==> src/rtl/ila_trigger_seq.sv <==
// Multi-stage trigger sequencer feeding one bit of the ILA trigger vector.
// Walks an ordered list of masked match conditions, then fires after an optional delay.
module ila_trigger_seq #(
  parameter int TRIGGER_W = 4,
  parameter int STAGES    = 4,
  parameter int CNT_W     = 16,
  parameter int DELAY_W   = 16
) (
  input  logic                          clk_i,
  input  logic                          arst_n_i,
  input  logic                          cke_i,
  input  logic [TRIGGER_W-1:0]          trig_i,
  input  logic                          arm_i,
  input  logic                          disarm_i,
  input  logic [$clog2(STAGES+1)-1:0]   n_stages_i,
  input  logic [STAGES*TRIGGER_W-1:0]   stage_mask_i,
  input  logic [STAGES*TRIGGER_W-1:0]   stage_value_i,
  input  logic [STAGES*CNT_W-1:0]       stage_count_i,
  input  logic [DELAY_W-1:0]            delay_i,
  output logic                          trigger_o,
  output logic                          fire_o,
  output logic [1:0]                    state_o,
  output logic [$clog2(STAGES)-1:0]     stage_o,
  output logic [CNT_W-1:0]              match_cnt_o
);

  localparam int NS_W = $clog2(STAGES + 1);
  localparam int ST_W = $clog2(STAGES);

  typedef enum logic [1:0] {
    IDLE  = 2'd0,
    SEQ   = 2'd1,
    DELAY = 2'd2,
    FIRED = 2'd3
  } state_t;

  state_t                      state;
  logic [ST_W-1:0]             stage;
  logic [CNT_W-1:0]            match_cnt;
  logic [DELAY_W-1:0]          delay_cnt;
  logic                        fire_q;

  logic [NS_W-1:0]             sh_n;
  logic [STAGES*TRIGGER_W-1:0] sh_mask;
  logic [STAGES*TRIGGER_W-1:0] sh_value;
  logic [STAGES*CNT_W-1:0]     sh_count;
  logic [DELAY_W-1:0]          sh_delay;

  logic [TRIGGER_W-1:0]        cur_mask;
  logic [TRIGGER_W-1:0]        cur_value;
  logic [CNT_W-1:0]            cur_count;
  logic [CNT_W-1:0]            cur_need;
  logic                        match;
  logic                        stage_done;
  logic                        last_stage;
  logic [NS_W-1:0]             n_clamped;

  always_comb begin
    cur_mask   = sh_mask[int'(stage)*TRIGGER_W +: TRIGGER_W];
    cur_value  = sh_value[int'(stage)*TRIGGER_W +: TRIGGER_W];
    cur_count  = sh_count[int'(stage)*CNT_W +: CNT_W];
    // A required count of zero is read as one so a stage can never be skipped.
    cur_need   = (cur_count == '0) ? CNT_W'(1) : cur_count;
    match      = ((trig_i ^ cur_value) & cur_mask) == '0;
    stage_done = match && (({1'b0, match_cnt} + (CNT_W+1)'(1)) >= {1'b0, cur_need});
    last_stage = (int'(stage) + 1) >= int'(sh_n);
    n_clamped  = (int'(n_stages_i) > STAGES) ? NS_W'(STAGES) : n_stages_i;
  end

  // NOTE: every register here, including the shadow config, is a plain flop
  // with async reset so status reads are defined from power-up; there is no
  // RAM-style storage that would need to stay unreset.
  always_ff @(posedge clk_i or negedge arst_n_i) begin
    if (!arst_n_i) begin
      state       <= IDLE;
      stage       <= '0;
      match_cnt   <= '0;
      delay_cnt   <= '0;
      fire_q      <= 1'b0;
      sh_n        <= '0;
      sh_mask     <= '0;
      sh_value    <= '0;
      sh_count    <= '0;
      sh_delay    <= '0;
      trigger_o   <= 1'b0;
      fire_o      <= 1'b0;
      state_o     <= 2'd0;
      stage_o     <= '0;
      match_cnt_o <= '0;
    end else if (cke_i) begin
      // NOTE: non-blocking assignments throughout, so the status copies below
      // see the state as it was before this edge, not the value being written.
      trigger_o   <= (state == FIRED);
      fire_o      <= fire_q;
      state_o     <= state;
      stage_o     <= stage;
      match_cnt_o <= (state == SEQ) ? match_cnt : '0;
      fire_q      <= 1'b0;

      if (disarm_i) begin
        state     <= IDLE;
        stage     <= '0;
        match_cnt <= '0;
        delay_cnt <= '0;
      end else if (arm_i) begin
        sh_n      <= n_clamped;
        sh_mask   <= stage_mask_i;
        sh_value  <= stage_value_i;
        sh_count  <= stage_count_i;
        sh_delay  <= delay_i;
        stage     <= '0;
        match_cnt <= '0;
        delay_cnt <= delay_i;
        if (n_clamped != '0) begin
          state <= SEQ;
        end else if (delay_i == '0) begin
          state  <= FIRED;
          fire_q <= 1'b1;
        end else begin
          state <= DELAY;
        end
      end else begin
        unique case (state)
          SEQ: begin
            if (stage_done) begin
              match_cnt <= '0;
              if (!last_stage) begin
                stage <= stage + 1'b1;
              end else if (sh_delay == '0) begin
                state  <= FIRED;
                fire_q <= 1'b1;
              end else begin
                state     <= DELAY;
                delay_cnt <= sh_delay;
              end
            end else if (match && (match_cnt != '1)) begin
              match_cnt <= match_cnt + 1'b1;
            end
          end
          DELAY: begin
            if (delay_cnt <= DELAY_W'(1)) begin
              state  <= FIRED;
              fire_q <= 1'b1;
            end else begin
              delay_cnt <= delay_cnt - 1'b1;
            end
          end
          default: ;
        endcase
      end
    end
  end

endmodule

==> config.mk <==
export PLATFORM = asap7
export DESIGN_NAME = ila_trigger_seq
export DESIGN_NICKNAME = d
export VERILOG_FILES = /design/src/rtl/ila_trigger_seq.sv
export SDC_FILE = /design/constraint.sdc
export NUM_CORES = 1
export LEC_CHECK = 0
export CAP_MARGIN = 40
export CORE_UTILIZATION = 42
export CORNER = TC
export DETAILED_ROUTE_END_ITERATION = 7
export DONT_BUFFER_PORTS = 1
export SETUP_SLACK_MARGIN = 50.0
export SLEW_MARGIN = 20
export SYNTH_ARGS = -nofsm -noshare
export SYNTH_HDL_FRONTEND = slang
export SYNTH_SLANG_ARGS = --single-unit
==> constraint.sdc <==
# times in ps, capacitances in fF
create_clock -name clk_i -period 1410 [get_ports clk_i]
set_clock_uncertainty 15 [all_clocks]
set_input_delay 423 -clock clk_i [delete_from_list [all_inputs] [get_ports clk_i]]
set_output_delay 423 -clock clk_i [all_outputs]
set_load 1 [all_outputs]
==> results of run 1 <==
## cell families after synthesis
logic type | Yosys count | synth area share
fa+ha+maj | 2 | 0.001788
simple gates | 307 | 0.1913
flops | 174 | 0.4494
compound gates | 318 | 0.2406
xor+xnor | 45 | 0.04947
buf+inv | 164 | 0.06715
other cells | 1 | 0.0002980
## cell usage in the layout (no fill, tap or decap), types with 4 or more instances in the layout
cell,count
AND2x2,53
AND3x1,17
AND4x1,10
AND5x1,7
AO211x2,8
AO21x1,156
AO221x1,17
AO22x1,12
AOI211x1,4
AOI21x1,4
AOI22x1,19
BUFx10,21
DFFASRHQNx1,174
INVx1,98
INVx3,4
NAND2x1,45
NOR2x1,114
OA211x2,29
OA21x2,31
OAI21x1,15
OAI22x1,13
OR2x2,12
OR3x1,26
OR4x1,9
OR5x1,8
TIEHIx1,174
XNOR2x2,23
XOR2x2,19
## worst max-delay path, stage by stage
cell and delay (ps):
XOR2x2 24, OA22x2 26, OA21x2 23, AND4x1 17
AO21x1 34, OA211x2 44, AO32x2 43, OR3x1 98
OA211x2 66, NOR2x1 12
## per-stage QoR
stage	hold slack (ps)	total power, uW	utilization	setup WS (ps)
floorplan	40.04	241.2	-	629.8
global placement	42.38	247.7	0.4481	560.2
detailed placement	42.03	248.4	0.4490	558.9
CTS	41.58	374.1	0.4656	645.2
global route	42.89	384.6	0.4682	637.8
finish	40.95	372.6	0.4682	640.3
## report_power, final
| part | leakage, uW | switching, uW | internal (uW) | total, uW |
|---|---|---|---|---|
| Combinational | 0.0667 | 41.6 | 48.9 | 90.5 |
| Sequential | 0.0288 | 18.5 | 138 | 156 |
| Clock | 0.00757 | 58.3 | 67.8 | 126 |
## registers in the layout, summed over array words and instances (netlist names), 3 cells and up
register     count
match_cnt_o     16
delay_cnt       16
sh_mask         16
sh_count        64
match_cnt       16
sh_value        16
sh_delay        16
sh_n             3
## worst min-delay path by stage
stage	to	depth (start not counted)	startpoint
2_1_floorplan	match_cnt_o[2]	1	match_cnt_o[2]
6_report	match_cnt_o[9]	1	match_cnt_o[9]
3_3_place_gp	match_cnt_o[2]	1	match_cnt_o[2]
5_1_grt	match_cnt_o[10]	1	match_cnt_o[10]
3_5_place_dp	match_cnt_o[9]	1	match_cnt_o[9]
4_1_cts	match_cnt_o[9]	1	match_cnt_o[9]
## routing by layer
| layer | vias to the layer above | share of wire | wire (um) | GRT usage |
|---|---|---|---|---|
| M7 | - | 0 | 0 | 0 |
| M2 | 5421 | 0.41 | 1280 | 0.2189 |
| M3 | 563 | 0.44 | 1389 | 0.1561 |
| M1 | 3560 | - | - | - |
| M6 | 0 | 0 | 0 | 0 |
| M5 | 0 | 0.041 | 129 | 0.02913 |
| M4 | 104 | 0.11 | 343 | 0.03547 |
## layout make-up
cell class                      count  area share
Clock inverter                      9    0.007830
Multi-Input combinational cell    672      0.4428
Inverter                           99     0.02713
Clock buffer                       23     0.02768
Tap cell                          136     0.02476
Timing Repair Buffer                7     0.01038
Tie cell                          174     0.04752
Sequential cell                   174      0.4119
==> metrics.yaml, run 1 <==
multi_input_area_um2: 70.92
crit_required_ps: 1456
io_pins: 146
finalCriticalPeriod_ps: 769.7
layout-drive-gt1-share: 0.1960
timing_hold_violations_final: 0
synth.top_cells.by_count: "DFFASRHQNx1 (174), AO21x1 (156), NOR2x1 (114)"
powerDensity_nw_per_um2: 2327
overflow: 0
areaGrowthSynthToFinish_pct: 9.109
maxCapViolCount: 0
clkSlewWorstSetupHoldPaths_ps: 17
start_util: 0.4291
cp-start-kind: "input pin"
ys_ff_latch: 174
r2r_start: "stage[0]"
ir_drop_mv: 0.8545
grt_max_degree: 197
slew_viol_final: 0
yosys_warnings: 1
fillers: 1782
finalInstanceArea_um2: 160.1
htreeDepth: 4
leakagePower_uw: 0.1031
track_usage: 0.08857
finalCritPeriodShare: 0.5459
instances_no_fill: 1294
dpl_cell_area_um2: 153.6
hpwl_um: 2231
drcViolationCount: 0
numCtsBuffers: 17
rows: 68
numPortBuffers: 0
critPathCapture: "match_cnt[7]"
fin_setup_tns_ps: 0
nNetsFinal: 1269
core_um2: 342.0
cp_data_arrival_time_ps: 816
diodes: 0
maxSlewHeadroom: 0.2145
syn_inst: 1011
chipWidth_um: 20.69
hold_buffers: 0
synth_ff_type: "DFFASRHQNx1"
ctsResizeCount: 0
dp_cells: 1260
antenna_left: 0
hp-class: "reg2reg"
dieArea_um2: 428.2
grt_pass1_wl_um: 4794
synth.distinct_cells: 45
ff_latch_area_um2: 65.96
yosys.area.top_type: "DFFASRHQNx1"
place_congestion: 0.5484
routed_wl_um: 3142
clk_latency_ps: 88
crit_fanout: 23
ff2ff_setup_slack_ps: 715
cts_root_buf: "BUFx4"
tritoncts: "built"
drtIter0Drc: 243
cts_sinks: 174
grt_pass1_vias: 8506
critical_path_class: "in2reg"
end_kind: "flop"
firstDrtPassIters: 4
synth-seq-area-share: 0.4494
async_flop_share: 1.000
r2r-end: "match_cnt[7]"
status: "completed"
clk_path_buf_depth: 2
netlist.area_leader.share: 0.4494
die_y_um: 20.69
synth_most_common_cell: "DFFASRHQNx1"
netlist_area_um2: 146.8
cts_setup_buffers: 0
syn_avg_cell_area_um2: 0.1452
setup_violations: 0
crit_start: "trig_i[0]"
avgRoutedWirePerCell_um: 2.428
worst_pin_slew_ps: 251.3
rsz0062_at_grt: "no"
via_per_inst: 7.456
max_freq_mhz: 1299
synthTopCellsByArea: "DFFASRHQNx1 (45%), AO21x1 (9.3%), NOR2x1 (6.8%)"
r2r_cells: 11
vias: 9648
(Power assumes the default switching activity.)
==> inputs of run 2 (changes only) <==
==> constraint.sdc (replaced) <==
# times in ps, capacitances in fF
create_clock -name clk_i -period 710 [get_ports clk_i]
set_clock_uncertainty 15 [all_clocks]
set_input_delay 213 -clock clk_i [delete_from_list [all_inputs] [get_ports clk_i]]
set_output_delay 213 -clock clk_i [all_outputs]
set_load 1 [all_outputs]
==> run 2 against run 1 <==
Net effect:
- the flow now finishes with violations (slew limit)
- final cell count rose by 0.39%
- clock power rose by 92%
- non-clock buffer count rose by 5
- sequential share of layout area rose by 0.22 points
- highest routed layer is now M7
==> metrics.yaml, run 2 (synthesis gave the netlist of run 1 again) <==
timing.hold.worst_path_depth: 1  # unchanged
leakagePower_uw: 0.1015  # -1.5%
wl_m2_um: 1350  # +5.5%
fin_setup_tns_ps: 0  # unchanged
hold_ws_ps: 40.97  # +0.01490 ps
start_util: 0.4291  # unchanged
status: "finished with violations"
rsz0062_at_grt: "no"
holdPathEnd: "match_cnt_o[9]"
critical_path_class: "reg2reg"
grt_max_degree: 175  # -11%
maxCapViolCount: 0  # unchanged
m3WireLength_um: 1360  # -2.1%
firstDrtPassIters: 4  # unchanged
hpwl_um: 2283  # +2.3%
cp_data_arrival_time_ps: 674  # -141 ps
finalCritPeriodShare: 0.8870
cp-start-kind: "flop"
dieArea_um2: 428.2  # unchanged
clk_path_buf_depth: 2  # unchanged
vias: 9762  # +1.2%
failed_checks: "slew limit"
numPortBuffers: 0  # unchanged
tritoncts: "built"
cp_common_cell: "OA211x2"
track_usage: 0.08869  # +0.0001161
powerDensity_nw_per_um2: 4599  # +98%
m4_length_um: 314  # -8.5%
crit_path_cell_trace: "OR5x1, OR4x2, INVx1, XNOR2x2, OA211x2, OA211x2, AO32x2, OR3x1, BUFx3, OAI22x1"
via_per_inst: 7.515  # +0.79%
post-place-ws_ps: 74.24  # -484.7 ps
drtIter0Drc: 322  # +33%
crit_required_ps: 755  # -702 ps
finalInstanceArea_um2: 159.3  # -0.53%
most-common-layout-cells: "DFFASRHQNx1 (174), TIEHIx1 (174), AO21x1 (156)"
r2r_start: "match_cnt[0]"
timing_hold_violations_final: 0  # unchanged
ff2ff_setup_slack_ps: 80  # -635 ps
htreeDepth: 4  # unchanged
ir_drop_mv: 1.837  # +110%
dpl_cell_area_um2: 154.2  # +0.40%
overflow: 0  # unchanged
die_y_um: 20.69  # unchanged
io_pins: 146  # unchanged
slowest_stage: "OR5x1"
cts_sinks: 174  # unchanged
worst_pin_slew_ps: 397.1  # +145.8 ps
clkSlewWorstSetupHoldPaths_ps: 17  # about the same
drcViolationCount: 0  # unchanged
fin_ws_ps: 80.22  # -560.1 ps
grt_pass1_wl_um: 4791  # about the same
clk_latency_ps: 88  # about the same
routed_wl_um: 3151  # +0.29%
r2r_cells: 10  # -1
crit_fanout: 20  # -13%
nNetsFinal: 1274  # +0.39%
hold_buffers: 0  # unchanged
setup_violations: 0  # unchanged
r2r-end: "match_cnt[11]"
path_delay_family: "simple AND/OR/NAND/NOR gates"
hold_start: "match_cnt_o[9]"
slew_viol_final: 47  # +47
max_stage_delay_ps: 96  # -2 ps
instances_no_fill: 1299  # +0.39%
antenna_left: 0  # unchanged
fillers: 1754  # -1.6%
hp-class: "reg2reg"
areaGrowthSynthToFinish_pct: 8.533
end_kind: "flop"
rows: 68  # unchanged
grt_pass1_vias: 8608  # +1.2%
cts_root_buf: "BUFx4"
core_um2: 342.0  # unchanged
layout-drive-gt1-share: 0.1995  # +0.003456
worst-path-buf-inv: 2  # +2
diodes: 0  # unchanged
cts_setup_buffers: 0  # unchanged
numCtsBuffers: 17  # unchanged
dp_cells: 1267  # +0.56%
avgRoutedWirePerCell_um: 2.426  # about the same
largest_reg_flops: 64  # unchanged
maxSlewHeadroom: -0.2410  # -0.4555
finalCriticalPeriod_ps: 629.8
place_congestion: 0.5649  # +3.0%
max_freq_mhz: 1588
chipWidth_um: 20.69  # unchanged
ctsResizeCount: 0  # unchanged
largest-register: "sh_count"
==> run 2: worst max path at each step <==
| stage | to | depth (start not counted) | startpoint |
|---|---|---|---|
| global placement | delay_cnt[0] | 10 | trig_i[0] |
| CTS | delay_cnt[0] | 10 | match_cnt[0] |
| floorplan | match_cnt[8] | 11 | trig_i[0] |
| finish | match_cnt[11] | 10 | match_cnt[0] |
| global route | delay_cnt[0] | 10 | match_cnt[0] |
| detailed placement | delay_cnt[0] | 10 | trig_i[0] |
==> run 2: final cells by class <==
class / instances / area [um^2] / share of cell area
multi-input cells: 672 / 70.92 / 0.4452
tie cells: 174 / 7.611 / 0.04778
inverters: 99 / 4.345 / 0.02727
repair buffers: 12 / 1.400 / 0.008786
flip-flops and latches: 174 / 65.96 / 0.4141
clock buffers: 21 / 4.126 / 0.02590
well taps: 136 / 3.966 / 0.02489
clock inverters: 11 / 0.9769 / 0.006132
==> run 2: report_power, final <==
group / leakage, uW / internal (uW) / switching, uW
combinational: 0.0655 / 96.8 / 83.2
clock: 0.00727 / 127 / 115
sequential: 0.0288 / 273 / 37.2
==> run 2: stage by stage <==
step / utilization / total power, uW
2_1_floorplan: - / 478.8
3_3_place_gp: 0.4508 / 493.6
3_5_place_dp: 0.4508 / 494.5
4_1_cts: 0.4657 / 735.7
5_1_grt: 0.4657 / 755.9
6_report: 0.4657 / 732.7
==> run 2: layer usage <==
metal / global-route usage / vias up / part of all wire
M3: 0.1536 / 557 / 0.43
M6: 0.0004387 / 2 / 0.00032
M5: 0.02753 / 4 / 0.039
M7: 0.0003932 / - / 0.00063
M2: 0.2242 / 5534 / 0.43
M1: - / 3570 / -
M4: 0.03447 / 95 / 0.10
==> inputs of run 3 (changes only) <==
==> constraint.sdc (replaced) <==
# times in ps, capacitances in fF
create_clock -name clk_i -period 740 [get_ports clk_i]
set_clock_uncertainty 15 [all_clocks]
set_input_delay 222 -clock clk_i [delete_from_list [all_inputs] [get_ports clk_i]]
set_output_delay 222 -clock clk_i [all_outputs]
set_load 1 [all_outputs]
==> run 3 against run 2 <==
Net effect:
- utilization rose by 0.52 points
- the run now ends clean
- sequential power is 4% lower
- global-route usage down 0.098 points
- combinational power shrank 4%
- cell area is 1.1% higher
==> metrics.yaml, run 3 (synthesis gave the netlist of run 1 again) <==
m3WireLength_um: 1375  # +1.1%
chipWidth_um: 20.69  # unchanged
drcViolationCount: 0  # unchanged
overflow: 0  # unchanged
most-common-layout-cells: "DFFASRHQNx1 (174), TIEHIx1 (174), AO21x1 (156)"
finalCritPeriodShare: 0.8511  # -0.03591
cts_setup_buffers: 0  # unchanged
worst_pin_slew_ps: 212.9  # -184.2 ps
clk_latency_ps: 89  # about the same
grt_max_degree: 175  # unchanged
crit_path_cell_trace: "OR5x1, OR4x2, INVx1, XNOR2x2, OA211x2, OA211x2, AO32x2, OR3x1, BUFx3, OA211x2, NOR2x1"
timing.hold.worst_path_depth: 1  # unchanged
ir_drop_mv: 1.523  # -17%
core_um2: 342.0  # unchanged
start_util: 0.4291  # unchanged
avgRoutedWirePerCell_um: 2.431  # +0.24%
fin_setup_tns_ps: 0  # unchanged
htreeDepth: 4  # unchanged
finalCriticalPeriod_ps: 629.8  # +0.03940 ps
fillers: 1789  # +2.0%
dpl_cell_area_um2: 154.4  # +0.11%
hp-class: "reg2reg"
max_stage_delay_ps: 95  # about the same
numCtsBuffers: 17  # unchanged
hold_buffers: 0  # unchanged
cp-start-kind: "flop"
slew_viol_final: 0  # -100%
routed_wl_um: 3156  # +0.16%
crit_fanout: 14  # -30%
dp_cells: 1265  # -0.16%
cp_data_arrival_time_ps: 681  # +7 ps
track_usage: 0.08771  # -0.0009812
grt_pass1_vias: 8459  # -1.7%
areaGrowthSynthToFinish_pct: 9.745
cts_root_buf: "BUFx4"
multi_input_area_um2: 70.92  # unchanged
cp_common_cell: "OA211x2"
setup_violations: 0  # unchanged
worst-path-buf-inv: 2  # unchanged
maxSlewHeadroom: 0.3346  # +0.5755
cts_sinks: 174  # unchanged
crit_required_ps: 791  # +37 ps
firstDrtPassIters: 4  # unchanged
r2r_cells: 11  # +1
dieArea_um2: 428.2  # unchanged
nNetsFinal: 1273  # -0.078%
largest_reg_flops: 64  # unchanged
layout-drive-gt1-share: 0.1988  # -0.0006889
diodes: 0  # unchanged
drtIter0Drc: 252  # -22%
grt_pass1_wl_um: 4753  # -0.79%
clk_path_buf_depth: 2  # unchanged
vias: 9787  # +0.26%
m4_length_um: 312  # -0.64%
clkSlewWorstSetupHoldPaths_ps: 18  # about the same
numPortBuffers: 0  # unchanged
powerDensity_nw_per_um2: 4409  # -4.1%
status: "completed"
place_congestion: 0.5561  # -1.6%
highest_layer: "M5"
via_per_inst: 7.540  # +0.33%
max_freq_mhz: 1588  # about the same
hpwl_um: 2262  # -0.89%
rsz0062_at_grt: "no"
tritoncts: "built"
path_delay_family: "simple AND/OR/NAND/NOR gates"
io_pins: 146  # unchanged
cp.depth: 11  # +1
end_kind: "flop"
instances_no_fill: 1298  # -0.077%
slowest_stage: "OR5x1"
critical_path_class: "reg2reg"
die_y_um: 20.69  # unchanged
ctsResizeCount: 0  # unchanged
rows: 68  # unchanged
largest-register: "sh_count"
timing_hold_violations_final: 0  # unchanged
maxCapViolCount: 0  # unchanged
finalInstanceArea_um2: 161.1  # +1.1%
ff_latch_area_um2: 65.96  # unchanged
wl_m2_um: 1348  # -0.15%
antenna_left: 0  # unchanged
leakagePower_uw: 0.1035  # +1.9%
run 3: final timing paths:
check / startpoint / end / slack (ps)
setup / recovery: match_cnt[0] / match_cnt[7] / 110
hold / removal: match_cnt_o[10] / match_cnt_o[10] / 41
min in group asynchronous: arst_n_i / sh_value[4] / 97
max in group asynchronous: arst_n_i / match_cnt[11] / 540
hold reg to reg: match_cnt_o[10] / match_cnt_o[10] / 41
setup reg to reg: match_cnt[0] / match_cnt[7] / 110
run 3: cell type report:
| class | count | area share |
|---|---|---|
| multi-input cells | 672 | 0.4403 |
| clock inverters | 13 | 0.01548 |
| well taps | 136 | 0.02462 |
| repair buffers | 11 | 0.01249 |
| clock buffers | 19 | 0.02344 |
| inverters | 99 | 0.02697 |
| flip-flops and latches | 174 | 0.4095 |
| tie cells | 174 | 0.04725 |
run 3: per-layer routing:
metal	vias up	GRT usage
M7	-	0
M6	0	0
M5	0	0.02621
M4	101	0.03393
M3	537	0.1543
M2	5582	0.2205
M1	3567	-
run 3: worst register-to-register path, stage by stage (launching register included):
cell         delay (ps)
DFFASRHQNx1          92
OR5x1                96
OR4x2                73
INVx1                20
XNOR2x2              37
OA211x2              34
OA211x2              32
AO32x2               43
OR3x1                67
BUFx3                49
OA211x2              40
NOR2x1               11
run 3: per-stage QoR:
stage / util / setup slack, ps / hold slack (ps) / total power [uW]
after CTS: 0.4697 / 112.5 / 41.98 / 712.6
after floorplan: - / 160.8 / 40.04 / 459.4
after global routing: 0.4709 / 95.66 / 44.03 / 732.2
final: 0.4709 / 110.2 / 41.30 / 710.2
after detailed placement: 0.4513 / 97.90 / 42.55 / 474.2
after global placement: 0.4494 / 100.4 / 42.76 / 472.2
run 3: power breakdown:
part / switching (uW) / total, uW / internal (uW)
Sequential: 35.7 / 298 / 262
Combinational: 79.2 / 173 / 93.4
Clock: 122 / 240 / 118
Total: 237 / 710 / 473
